--- config.mk ---
export PLATFORM = ihp-sg13g2
export DESIGN_NAME = prog_load_ctrl
export DESIGN_NICKNAME = d
export VERILOG_FILES = /design/src/rtl/prog_load_ctrl_pkg.sv /design/src/rtl/prog_load_ctrl_edge_rise.sv /design/src/rtl/prog_load_ctrl.sv
export SDC_FILE = /design/constraint.sdc
export NUM_CORES = 1
export LEC_CHECK = 0
export BUFFER_PORTS_ARGS = -buffer_cell sg13g2_buf_2
export CAP_MARGIN = 20
export CORE_AREA = 20 20 83 86
export CTS_CLUSTER_SIZE = 6
export DETAILED_ROUTE_END_ITERATION = 10
export DIE_AREA = 0 0 103 106
export GPL_TIMING_DRIVEN = 0
export PLACE_DENSITY_LB_ADDON = 0.3
export SYNTH_ARGS = -nofsm -noshare
export SYNTH_HDL_FRONTEND = slang
export SYNTH_SLANG_ARGS = --single-unit
--- constraint.sdc ---
create_clock -name clk_in -period 1.5 [get_ports clk_in]
set_input_delay 0.075 -clock clk_in [delete_from_list [all_inputs] [get_ports clk_in]]
set_output_delay 0.075 -clock clk_in [all_outputs]
set_load 0.02 [all_outputs]
--- src/rtl/prog_load_ctrl_pkg.sv ---
// Shared types and constants for the front-panel program loader.
package prog_load_ctrl_pkg;

    // Loader / arbiter ownership states.
    typedef enum logic [2:0] {
        RUN,
        STOP,
        LOAD,
        WRITE,
        RESTART
    } load_state_t;

    // Default program length in bytes.
    localparam int PROG_DEPTH = 32;

endpackage

--- src/rtl/prog_load_ctrl_edge_rise.sv ---
// Rising-edge detector for a synchronised, debounced panel button.
module prog_load_ctrl_edge_rise (
    input  logic clk_in,
    input  logic reset,
    input  logic d,
    output logic rise
);

    logic d_q;

    // Previous-cycle copy of the button level, updated every cycle.
    always_ff @(posedge clk_in or posedge reset) begin
        if (reset) d_q <= 1'b0;
        else       d_q <= d;
    end

    assign rise = d & ~d_q;

endmodule

--- src/rtl/prog_load_ctrl.sv ---
// Program-load controller: shares the RAM port between CPU and panel loader.
module prog_load_ctrl
    import prog_load_ctrl_pkg::*;
#(
    parameter int DATA_W = 8,
    parameter int ADDR_W = 5,
    parameter int DEPTH  = PROG_DEPTH
) (
    input  logic              clk_in,
    input  logic              reset,
    input  logic              load_mode,
    input  logic              enter,
    input  logic              addr_clr,
    input  logic [DATA_W-1:0] sw_data,
    input  logic              cpu_req,
    input  logic              cpu_we,
    input  logic [ADDR_W-1:0] cpu_addr,
    input  logic [DATA_W-1:0] cpu_wdata,
    output logic              cpu_gnt,
    output logic              cpu_run,
    output logic              cpu_restart,
    output logic              mem_we,
    output logic [ADDR_W-1:0] mem_addr,
    output logic [DATA_W-1:0] mem_wdata,
    output logic [ADDR_W-1:0] load_ptr,
    output logic              load_done
);

    localparam logic [ADDR_W-1:0] LAST_ADDR = ADDR_W'(DEPTH - 1);

    load_state_t       state, state_nxt;
    logic [DATA_W-1:0] wdata_q;
    logic              enter_rise;

    prog_load_ctrl_edge_rise u_enter_edge (
        .clk_in (clk_in),
        .reset  (reset),
        .d      (enter),
        .rise   (enter_rise)
    );

    // State register.
    always_ff @(posedge clk_in or posedge reset) begin
        if (reset) state <= RUN;
        else       state <= state_nxt;
    end

    // Load pointer, sticky done flag and latched panel byte.
    always_ff @(posedge clk_in or posedge reset) begin
        if (reset) begin
            load_ptr  <= '0;
            load_done <= 1'b0;
            wdata_q   <= '0;
        end else begin
            unique case (state)
                LOAD: begin
                    if (load_mode) begin
                        if (addr_clr) begin
                            load_ptr  <= '0;
                            load_done <= 1'b0;
                        end else if (enter_rise) begin
                            wdata_q <= sw_data;
                        end
                    end
                end
                WRITE: begin
                    if (load_ptr == LAST_ADDR) begin
                        load_ptr  <= '0;
                        load_done <= 1'b1;
                    end else begin
                        load_ptr <= load_ptr + 1'b1;
                    end
                end
                default: ;
            endcase
        end
    end

    // Next state and RAM port steering; CPU owns the port in RUN and the STOP drain cycle.
    always_comb begin
        state_nxt   = state;
        cpu_run     = 1'b0;
        cpu_gnt     = 1'b0;
        cpu_restart = 1'b0;
        mem_we      = 1'b0;
        mem_addr    = load_ptr;
        mem_wdata   = wdata_q;
        unique case (state)
            RUN: begin
                cpu_run   = 1'b1;
                cpu_gnt   = cpu_req;
                mem_we    = cpu_req & cpu_we;
                mem_addr  = cpu_addr;
                mem_wdata = cpu_wdata;
                if (load_mode) state_nxt = STOP;
            end
            STOP: begin
                cpu_gnt   = cpu_req;
                mem_we    = cpu_req & cpu_we;
                mem_addr  = cpu_addr;
                mem_wdata = cpu_wdata;
                state_nxt = LOAD;
            end
            LOAD: begin
                if (!load_mode)                 state_nxt = RESTART;
                else if (!addr_clr && enter_rise) state_nxt = WRITE;
            end
            WRITE: begin
                mem_we    = 1'b1;
                state_nxt = load_mode ? LOAD : RESTART;
            end
            RESTART: begin
                cpu_restart = 1'b1;
                state_nxt   = RUN;
            end
            default: state_nxt = RUN;
        endcase
    end

endmodule

==> impl_metrics.toml, run 1 <==
[status]
status = "finished, final reports clean"

[cts]
clkTransAtPathRegs_ns = 0.05
h-tree-depth = 2
cts_tree = "built"
worstSkewPairLatency_ns = 0.19
root_buffer = "buf_2"
cts_buffers = 5
cts.sink_count = 18
cts_max_path_buffers = 2
cts_setup_buffers = 0

[worst_setup_path]
critPathLaunchType = "flop"
cp_max_fo = 8
critPathRequiredTime_ns = 1.42
crit_chain = "buf_8 -> nor2_1 -> buf_4 -> buf_2 -> buf_4 -> buf_2 -> mux2_1 -> buf_2"
cpPeakStageDelay_ns = 0.19
crit_top_cell = "buf_2"
cp.arrival_ns = 1.28
cp_slowest_cell = "dfrbpq_1"
critPathKind = "flop to primary output"
end_kind = "primary output"

[final_layout]
area_growth_syn_to_layout_pct = 32.3
nets = 190
diodes = 0
drive_gt1_share_pct = 39.5
fin_area_sq_mm = 0.00235
fin_cells = 162

[place]
routabilityCongestion = 0.513
dp_worst_setup_slack_ns = 0.159
place_area_sq_mm = 0.00227
dp.cells = 154
port_buffers = 50
dp_hpwl_um = 3490

[route]
route.detailed.drc = 0
vias = 888
drtIter0Drc = 58
wire_per_inst_um = 25.8
wirelength_um = 4180
dr.pass1.iters = 4
ant_nets = 0
vias_per_cell = 5.48

[global_route]
overflow = 0
track_usage_pct = 5.45
grt_pass1_vias = 904
antenna_found_initial = 0
grt_first_pass_wirelength_um = 6170
grt_max_degree = 9

[power_and_ir_drop]
p_per_area_mw_per_mm2 = 877
irDropWorstVdd_mv = 6.02
p_leak_nw = 103

[synthesis]
syn_area_per_cell_sq_um = 18.1
ys_seq_elements = 18
syn_inst = 98
synthTopCellsByArea = "dfrbpq_1 50%, mux2_1 17%, o21ai_1 6.7%, buf_4 3.3%, nand2_1 2.9%"
netlist_area_sq_mm = 0.00177
synth_top_area_share_pct = 49.7
synth_cell_types = 20
ys.flop_type = "dfrbpq_1"
synth_top_area_cell = "dfrbpq_1"
syn_nets = 126
yosysWarnings = 1
synth-seq-area-share_pct = 49.7

[sta]
fmax_ghz = 0.736
finalHoldViolations = 0
slew_headroom_pct = 90.6
period_needed_ns = 1.36
worst_pin_slew_ns = 0.236
fin_ws_ns = 0.141
rsz0062_at_grt = "false"
drv_fanout = 0
period_share_pct = 90.6
clock-skew-final_ns = 0.00662
setup_violations = 0
fin_tns_setup_ns = 0
slew_viol_final = 0

[die]
die_x_um = 103
io_pins = 51
start_util_pct = 47.0
core_area_sq_mm = 0.00377
rows = 16
nWellTaps = 0
dieArea_sq_mm = 0.0109
die_y_um = 106

[worst_hold_path]
worstHoldPathType = "primary input to flop"

[flow_run]
cap_violations = 0
-- registers in the layout, indices dropped and copies added (netlist names) --
register,cells
wdata_q,8
load_done,1
state,3
load_ptr,5
u_enter_edge.d_q,1
-- final timing paths --
| check | start | end | slack (ns) | depth (start not counted) |
|---|---|---|---|---|
| worst max-delay path | state[1] | mem_wdata[6] | 0.14 | 8 |
| max in group asynchronous | reset | wdata_q[1] | 1.05 | 3 |
| worst min-delay path | load_mode | state[2] | 0.05 | 2 |
| worst max register to register | state[1] | wdata_q[7] | 0.39 | 6 |
| worst min register to register | wdata_q[1] | wdata_q[1] | 0.32 | 1 |
| min in group asynchronous | reset | wdata_q[5] | 0.14 | 2 |
-- kinds of logic after synthesis --
family	Yosys count	share of synthesized area (%)
muxes	17	17.4
DFF	18	49.7
and+or+nand+nor	33	17.2
buffers and inverters	14	7.37
AOI/OAI and AO/OA	16	8.29
-- metal layers --
| metal | wire length (um) | track usage, % |
|---|---|---|
| Metal4 | 116 | 0 |
| Metal3 | 1520 | 6.98 |
| Metal5 | 0 | 0 |
| Metal2 | 2540 | 16.3 |
-- metrics by stage --
step | power, W | util [%] | hold slack [ns]
after floorplan | 0.00155 | - | 0.107
after global placement | 0.00184 | 59.0 | 0.172
after detailed placement | 0.00189 | 60.1 | 0.173
after CTS | 0.00207 | 62.1 | 0.0414
after global routing | 0.00217 | 62.2 | 0.0351
final | 0.00206 | 62.2 | 0.0478
-- cells in the final DEF (no fill, tap or decap) --
master and n:
inv_1 11, buf_1 4, mux2_1 17, buf_4 4
nor2b_2 1, nor3_2 1, nor4_1 1, and2_1 3
nand3_1 1, nor2_1 6, nor3_1 4, nand3b_1 1
buf_2 57, a21oi_1 2, nand2b_1 3, o21ai_1 13
dlygate4sd3_1 1, dfrbpq_1 18, nand2_1 7, buf_8 1
nand4_1 4, a22oi_1 1, and4_1 1
-- cells in the mapped netlist (2+ instances only) --
| cell type | n |
|---|---|
| a21oi_1 | 2 |
| and2_1 | 3 |
| buf_4 | 4 |
| dfrbpq_1 | 18 |
| inv_1 | 9 |
| mux2_1 | 17 |
| nand2_1 | 7 |
| nand2b_1 | 3 |
| nand4_1 | 4 |
| nor2_1 | 6 |
| nor3_1 | 4 |
| o21ai_1 | 13 |
-- worst max-delay path: cells and delay by family (launching register included) --
kind | cells | cell delay, ns
DFF | 1 | 0.19
and+or+nand+nor | 1 | 0.07
muxes | 1 | 0.18
buffers and inverters | 6 | 0.67
-- power by group --
group	total, W	internal (W)	switching, W
Clock	0.000177	0.0000702	0.000107
Sequential	0.000974	0.000885	0.0000894
Combinational	0.000906	0.000434	0.000472
-- area by class of cell --
| type | instances | area (sq um) |
|---|---|---|
| fillers | 216 | 1430 |
| flip-flops and latches | 18 | 882 |
| multi-input cells | 66 | 760 |
| repair buffers | 57 | 517 |
| plain buffers | 5 | 81.6 |
| inverters | 9 | 49.0 |
| clock buffers | 5 | 45.4 |
| clock inverters | 2 | 10.9 |
-- timing repair --
action	4_1_cts	5_1_grt
hold buffers	1	0
cloned	0	0
hold endpoints to repair	1	0
endpoints found under the setup margin	5	4
resized for setup	1	1
No activity file was read; power rests on OpenSTA's default activity.
==> inputs of run 2 (changes only) <==
Settings changed: HOLD_SLACK_MARGIN from default to 0.1.
==> impl_metrics.toml, run 2 (synthesis gave the netlist of run 1 again) <==
[sta]
setup_violations = 0
drv_fanout = 0
slew_viol_final = 0
rsz0062_at_grt = "false"
clock-skew-final_ns = 0.00664
fin_tns_setup_ns = 0
finalHoldViolations = 0
fin_ws_ns = 0.139
worst_pin_slew_ns = 0.234
period_needed_ns = 1.36
slew_headroom_pct = 90.7
fmax_ghz = 0.735
period_share_pct = 90.7

[route]
vias_per_cell = 5.50
drtIter0Drc = 54
wire_per_inst_um = 25.0
route.detailed.drc = 0
vias = 941
dr.pass1.iters = 4
ant_nets = 0
wirelength_um = 4270

[die]
core_area_sq_mm = 0.00377
die_y_um = 106
io_pins = 51
start_util_pct = 47.0
nWellTaps = 0
rows = 16
dieArea_sq_mm = 0.0109
die_x_um = 103

[place]
dp_worst_setup_slack_ns = 0.159
dp_hpwl_um = 3490
port_buffers = 50
routabilityCongestion = 0.513

[final_layout]
utilization_pct = 66.1
layout_commonest_cell = "buf_2"
top_register = "wdata_q"
multiInputGateArea_sq_um = 760
layout_common_cells = "57 x buf_2, 18 x dfrbpq_1, 17 x mux2_1"
largest_reg_flops = 8
diodes = 0
nets = 199
seqCellArea_sq_um = 882
reg.largest.list = "wdata_q x8, load_ptr x5, state x3"
area_growth_syn_to_layout_pct = 40.6
nFillCells = 200
drive_gt1_share_pct = 37.4

[global_route]
track_usage_pct = 5.54
antenna_found_initial = 0
grt_pass1_vias = 938
grt_first_pass_wirelength_um = 6290
grt_max_degree = 9
overflow = 0

[worst_setup_path]
critPathKind = "flop to primary output"
cp_max_fo = 8
cp.arrival_ns = 1.29
end_kind = "primary output"
critPathRequiredTime_ns = 1.42
critPathLaunchType = "flop"

[power_and_ir_drop]
p_per_area_mw_per_mm2 = 831
irDropWorstVdd_mv = 6.03
p_leak_nw = 97.5

[cts]
cts.sink_count = 18
worstSkewPairLatency_ns = 0.19
root_buffer = "buf_2"
cts_max_path_buffers = 2
clkTransAtPathRegs_ns = 0.05
h-tree-depth = 2
cts_buffers = 5
cts_tree = "built"

[flow_run]
cap_violations = 0

[status]
status = "finished, final reports clean"

[worst_hold_path]
worstHoldPathType = "primary input to asynchronous set/reset pin"
[run 2: cell type report]
type | count | share of cell area [%]
multi-input combinational | 66 | 30.5
sequential | 18 | 35.4
clock buffer | 5 | 1.82
buffer | 5 | 3.28
inverter | 9 | 1.97
timing repair buffer | 66 | 26.6
clock inverter | 2 | 0.437
[run 2: timing repair]
item,4_1_cts,5_1_grt
endpoints found under the hold margin,12,0
hold buffers,10,0
gates resized for setup,1,1
setup buffers,0,0
setup endpoints to repair,5,4
[run 2: report_power, final]
part / switching, W / internal, W
clock: 0.000107 / 0.0000702
combinational: 0.000473 / 0.000447
sequential: 0.0000899 / 0.000885
total: 0.000670 / 0.00140
[run 2: per-stage QoR]
stage / power (W) / hold WS (ns) / instances / instance area, sq um
floorplan: 0.00155 / 0.107 / 98 / 1770
finish: 0.00207 / 0.140 / 171 / 2490
CTS: 0.00209 / 0.137 / 171 / 2490
detailed placement: 0.00189 / 0.173 / 154 / 2270
global route: 0.00218 / 0.141 / 171 / 2490
global placement: 0.00184 / 0.172 / 148 / 2230
[run 2: path summary, 6_finish.rpt]
check | startpoint | end | slack (ns) | cells past startpoint
max in group asynchronous | reset | wdata_q[3] | 1.06 | 3
hold reg to reg | wdata_q[5] | wdata_q[5] | 0.32 | 1
setup / recovery | state[1] | mem_wdata[6] | 0.14 | 8
hold / removal | reset | wdata_q[7] | 0.14 | 2
setup reg to reg | state[1] | wdata_q[7] | 0.37 | 6
min in group clk_in | addr_clr | load_done | 0.18 | 4
[run 2: worst max-delay path, stage by stage (launching register included)]
cell and delay, ns:
dfrbpq_1 0.19, buf_8 0.07, nor2_1 0.07, buf_4 0.11
buf_2 0.14, buf_4 0.13, buf_2 0.12, mux2_1 0.18
buf_2 0.10
[run 2: per-layer routing]
layer   part of all wire (%)  vias up  routed length [um]  GRT usage [%]
Metal5                     0        -                   0              0
Metal2                    60      417                2570           16.6
Metal3                    37       27                1570           7.04
Metal1                     -      497                   -              -
Metal4                   3.0        0                 128              0
==> inputs of run 3 (changes only) <==
Settings changed: CTS_BUF_LIST from default to sg13g2_buf_16.
==> impl_metrics.toml, run 3 (synthesis gave the netlist of run 1 again) <==
[sta]
finalHoldViolations = 0
slew_viol_final = 0
slew_headroom_pct = 90.6
rsz0062_at_grt = "false"
worst_pin_slew_ns = 0.235
clock-skew-final_ns = 0.00106
period_needed_ns = 1.36
fmax_ghz = 0.735
setup_violations = 0
fin_ws_ns = 0.139
period_share_pct = 90.8
fin_tns_setup_ns = 0
drv_fanout = 0

[cts]
worstSkewPairLatency_ns = 0.13
root_buffer = "buf_16"
clkTransAtPathRegs_ns = 0.02
cts_max_path_buffers = 2
cts_tree = "built"
cts.sink_count = 18
h-tree-depth = 2
cts_buffers = 5

[final_layout]
fin_area_sq_mm = 0.00254
layout_commonest_cell = "buf_2"
diodes = 0
drive_gt1_share_pct = 38.7
seqCellArea_sq_um = 882
reg.largest.list = "wdata_q x8, load_ptr x5, state x3"
fin_cells = 163
utilization_pct = 67.4
multiInputGateArea_sq_um = 760
top_register = "wdata_q"
nets = 191
area_growth_syn_to_layout_pct = 43.4
largest_reg_flops = 8
layout_common_cells = "51 x buf_2, 18 x dfrbpq_1, 17 x mux2_1"
nFillCells = 200

[place]
dp_hpwl_um = 3490
port_buffers = 50
dp.cells = 154
dp_worst_setup_slack_ns = 0.159
routabilityCongestion = 0.513
place_area_sq_mm = 0.00227

[route]
wire_per_inst_um = 26.1
vias_per_cell = 5.54
ant_nets = 0
drtIter0Drc = 46
vias = 903
wl_metal2_um = 2600
dr_wl_metal4_um = 121
wirelength_um = 4260
metal3_length_um = 1540
route.detailed.drc = 0
dr.pass1.iters = 4

[worst_setup_path]
critPathKind = "flop to primary output"
critPathRequiredTime_ns = 1.42
crit_chain = "buf_8 -> nor2_1 -> buf_4 -> buf_2 -> buf_4 -> buf_1 -> mux2_1 -> buf_2"
reg2reg_from = "state[1]"
critPathLaunchType = "flop"
startpoint = "state[1]"
cp.arrival_ns = 1.29
cp_max_fo = 8
end_kind = "primary output"
cpPeakStageDelay_ns = 0.20
cp_slowest_cell = "mux2_1"
critPathTopFamily = "buffers and inverters"
crit_buf_inv = 6

[die]
nWellTaps = 0
die_y_um = 106
rows = 16
core_area_sq_mm = 0.00377
dieArea_sq_mm = 0.0109
io_pins = 51
start_util_pct = 47.0
die_x_um = 103

[worst_hold_path]
worstHoldPathType = "primary input to flop"
min_from = "sw_data[1]"

[power_and_ir_drop]
p_leak_nw = 96.7
p_per_area_mw_per_mm2 = 998
irDropWorstVdd_mv = 16.3

[global_route]
grt_first_pass_wirelength_um = 6260
overflow = 0
track_usage_pct = 5.54
antenna_found_initial = 0
grt_pass1_vias = 921
grt_max_degree = 9

[status]
status = "finished, final reports clean"

[flow_run]
cap_violations = 0
-- run 3: cell count changes in the layout (fill, tap and decap cells not counted), sizes merged --
cell / change
dlygate4sd3: -8
-- run 3: layout make-up --
| type | count | area share [%] |
|---|---|---|
| Multi-Input combinational cell | 66 | 29.9 |
| Buffer | 5 | 3.21 |
| Clock inverter | 2 | 0.428 |
| Sequential cell | 18 | 34.7 |
| Clock buffer | 5 | 8.92 |
| Timing Repair Buffer | 58 | 20.9 |
| Inverter | 9 | 1.93 |
-- run 3: power breakdown --
part	switching, W	internal [W]	total (W)
Sequential	0.0000909	0.000892	0.000982
Clock	0.000158	0.000488	0.000646
Combinational	0.000476	0.000432	0.000908
Total	0.000725	0.00181	0.00254
-- run 3: what timing repair did --
| item | CTS | global route |
|---|---|---|
| hold endpoints to repair | 2 | 0 |
| setup buffers | 0 | 0 |
| endpoints found under the setup margin | 1 | 0 |
| hold buffers | 2 | 0 |
| gates resized for setup | 1 | 0 |
-- run 3: worst paths after layout --
path	cells after the start	end	slack (ns)
min in group asynchronous	2	wdata_q[7]	0.20
hold / removal	2	wdata_q[1]	0.14
setup reg to reg	6	wdata_q[7]	0.40
max in group asynchronous	3	state[1]	0.99
hold reg to reg	1	wdata_q[1]	0.31
setup / recovery	8	mem_wdata[6]	0.14
-- run 3: metal layers --
metal	GRT usage [%]	part of all wire, %	vias to the layer above
Metal5	0	0	-
Metal4	0	2.8	0
Metal3	7.11	36	24
Metal2	16.5	61	396
Metal1	-	-	483
-- run 3: through the flow --
step                hold slack [ns]  power (W)
floorplan                     0.107    0.00155
global placement              0.172    0.00184
detailed placement            0.173    0.00189
CTS                           0.130    0.00256
global route                  0.130    0.00265
finish                        0.137    0.00254
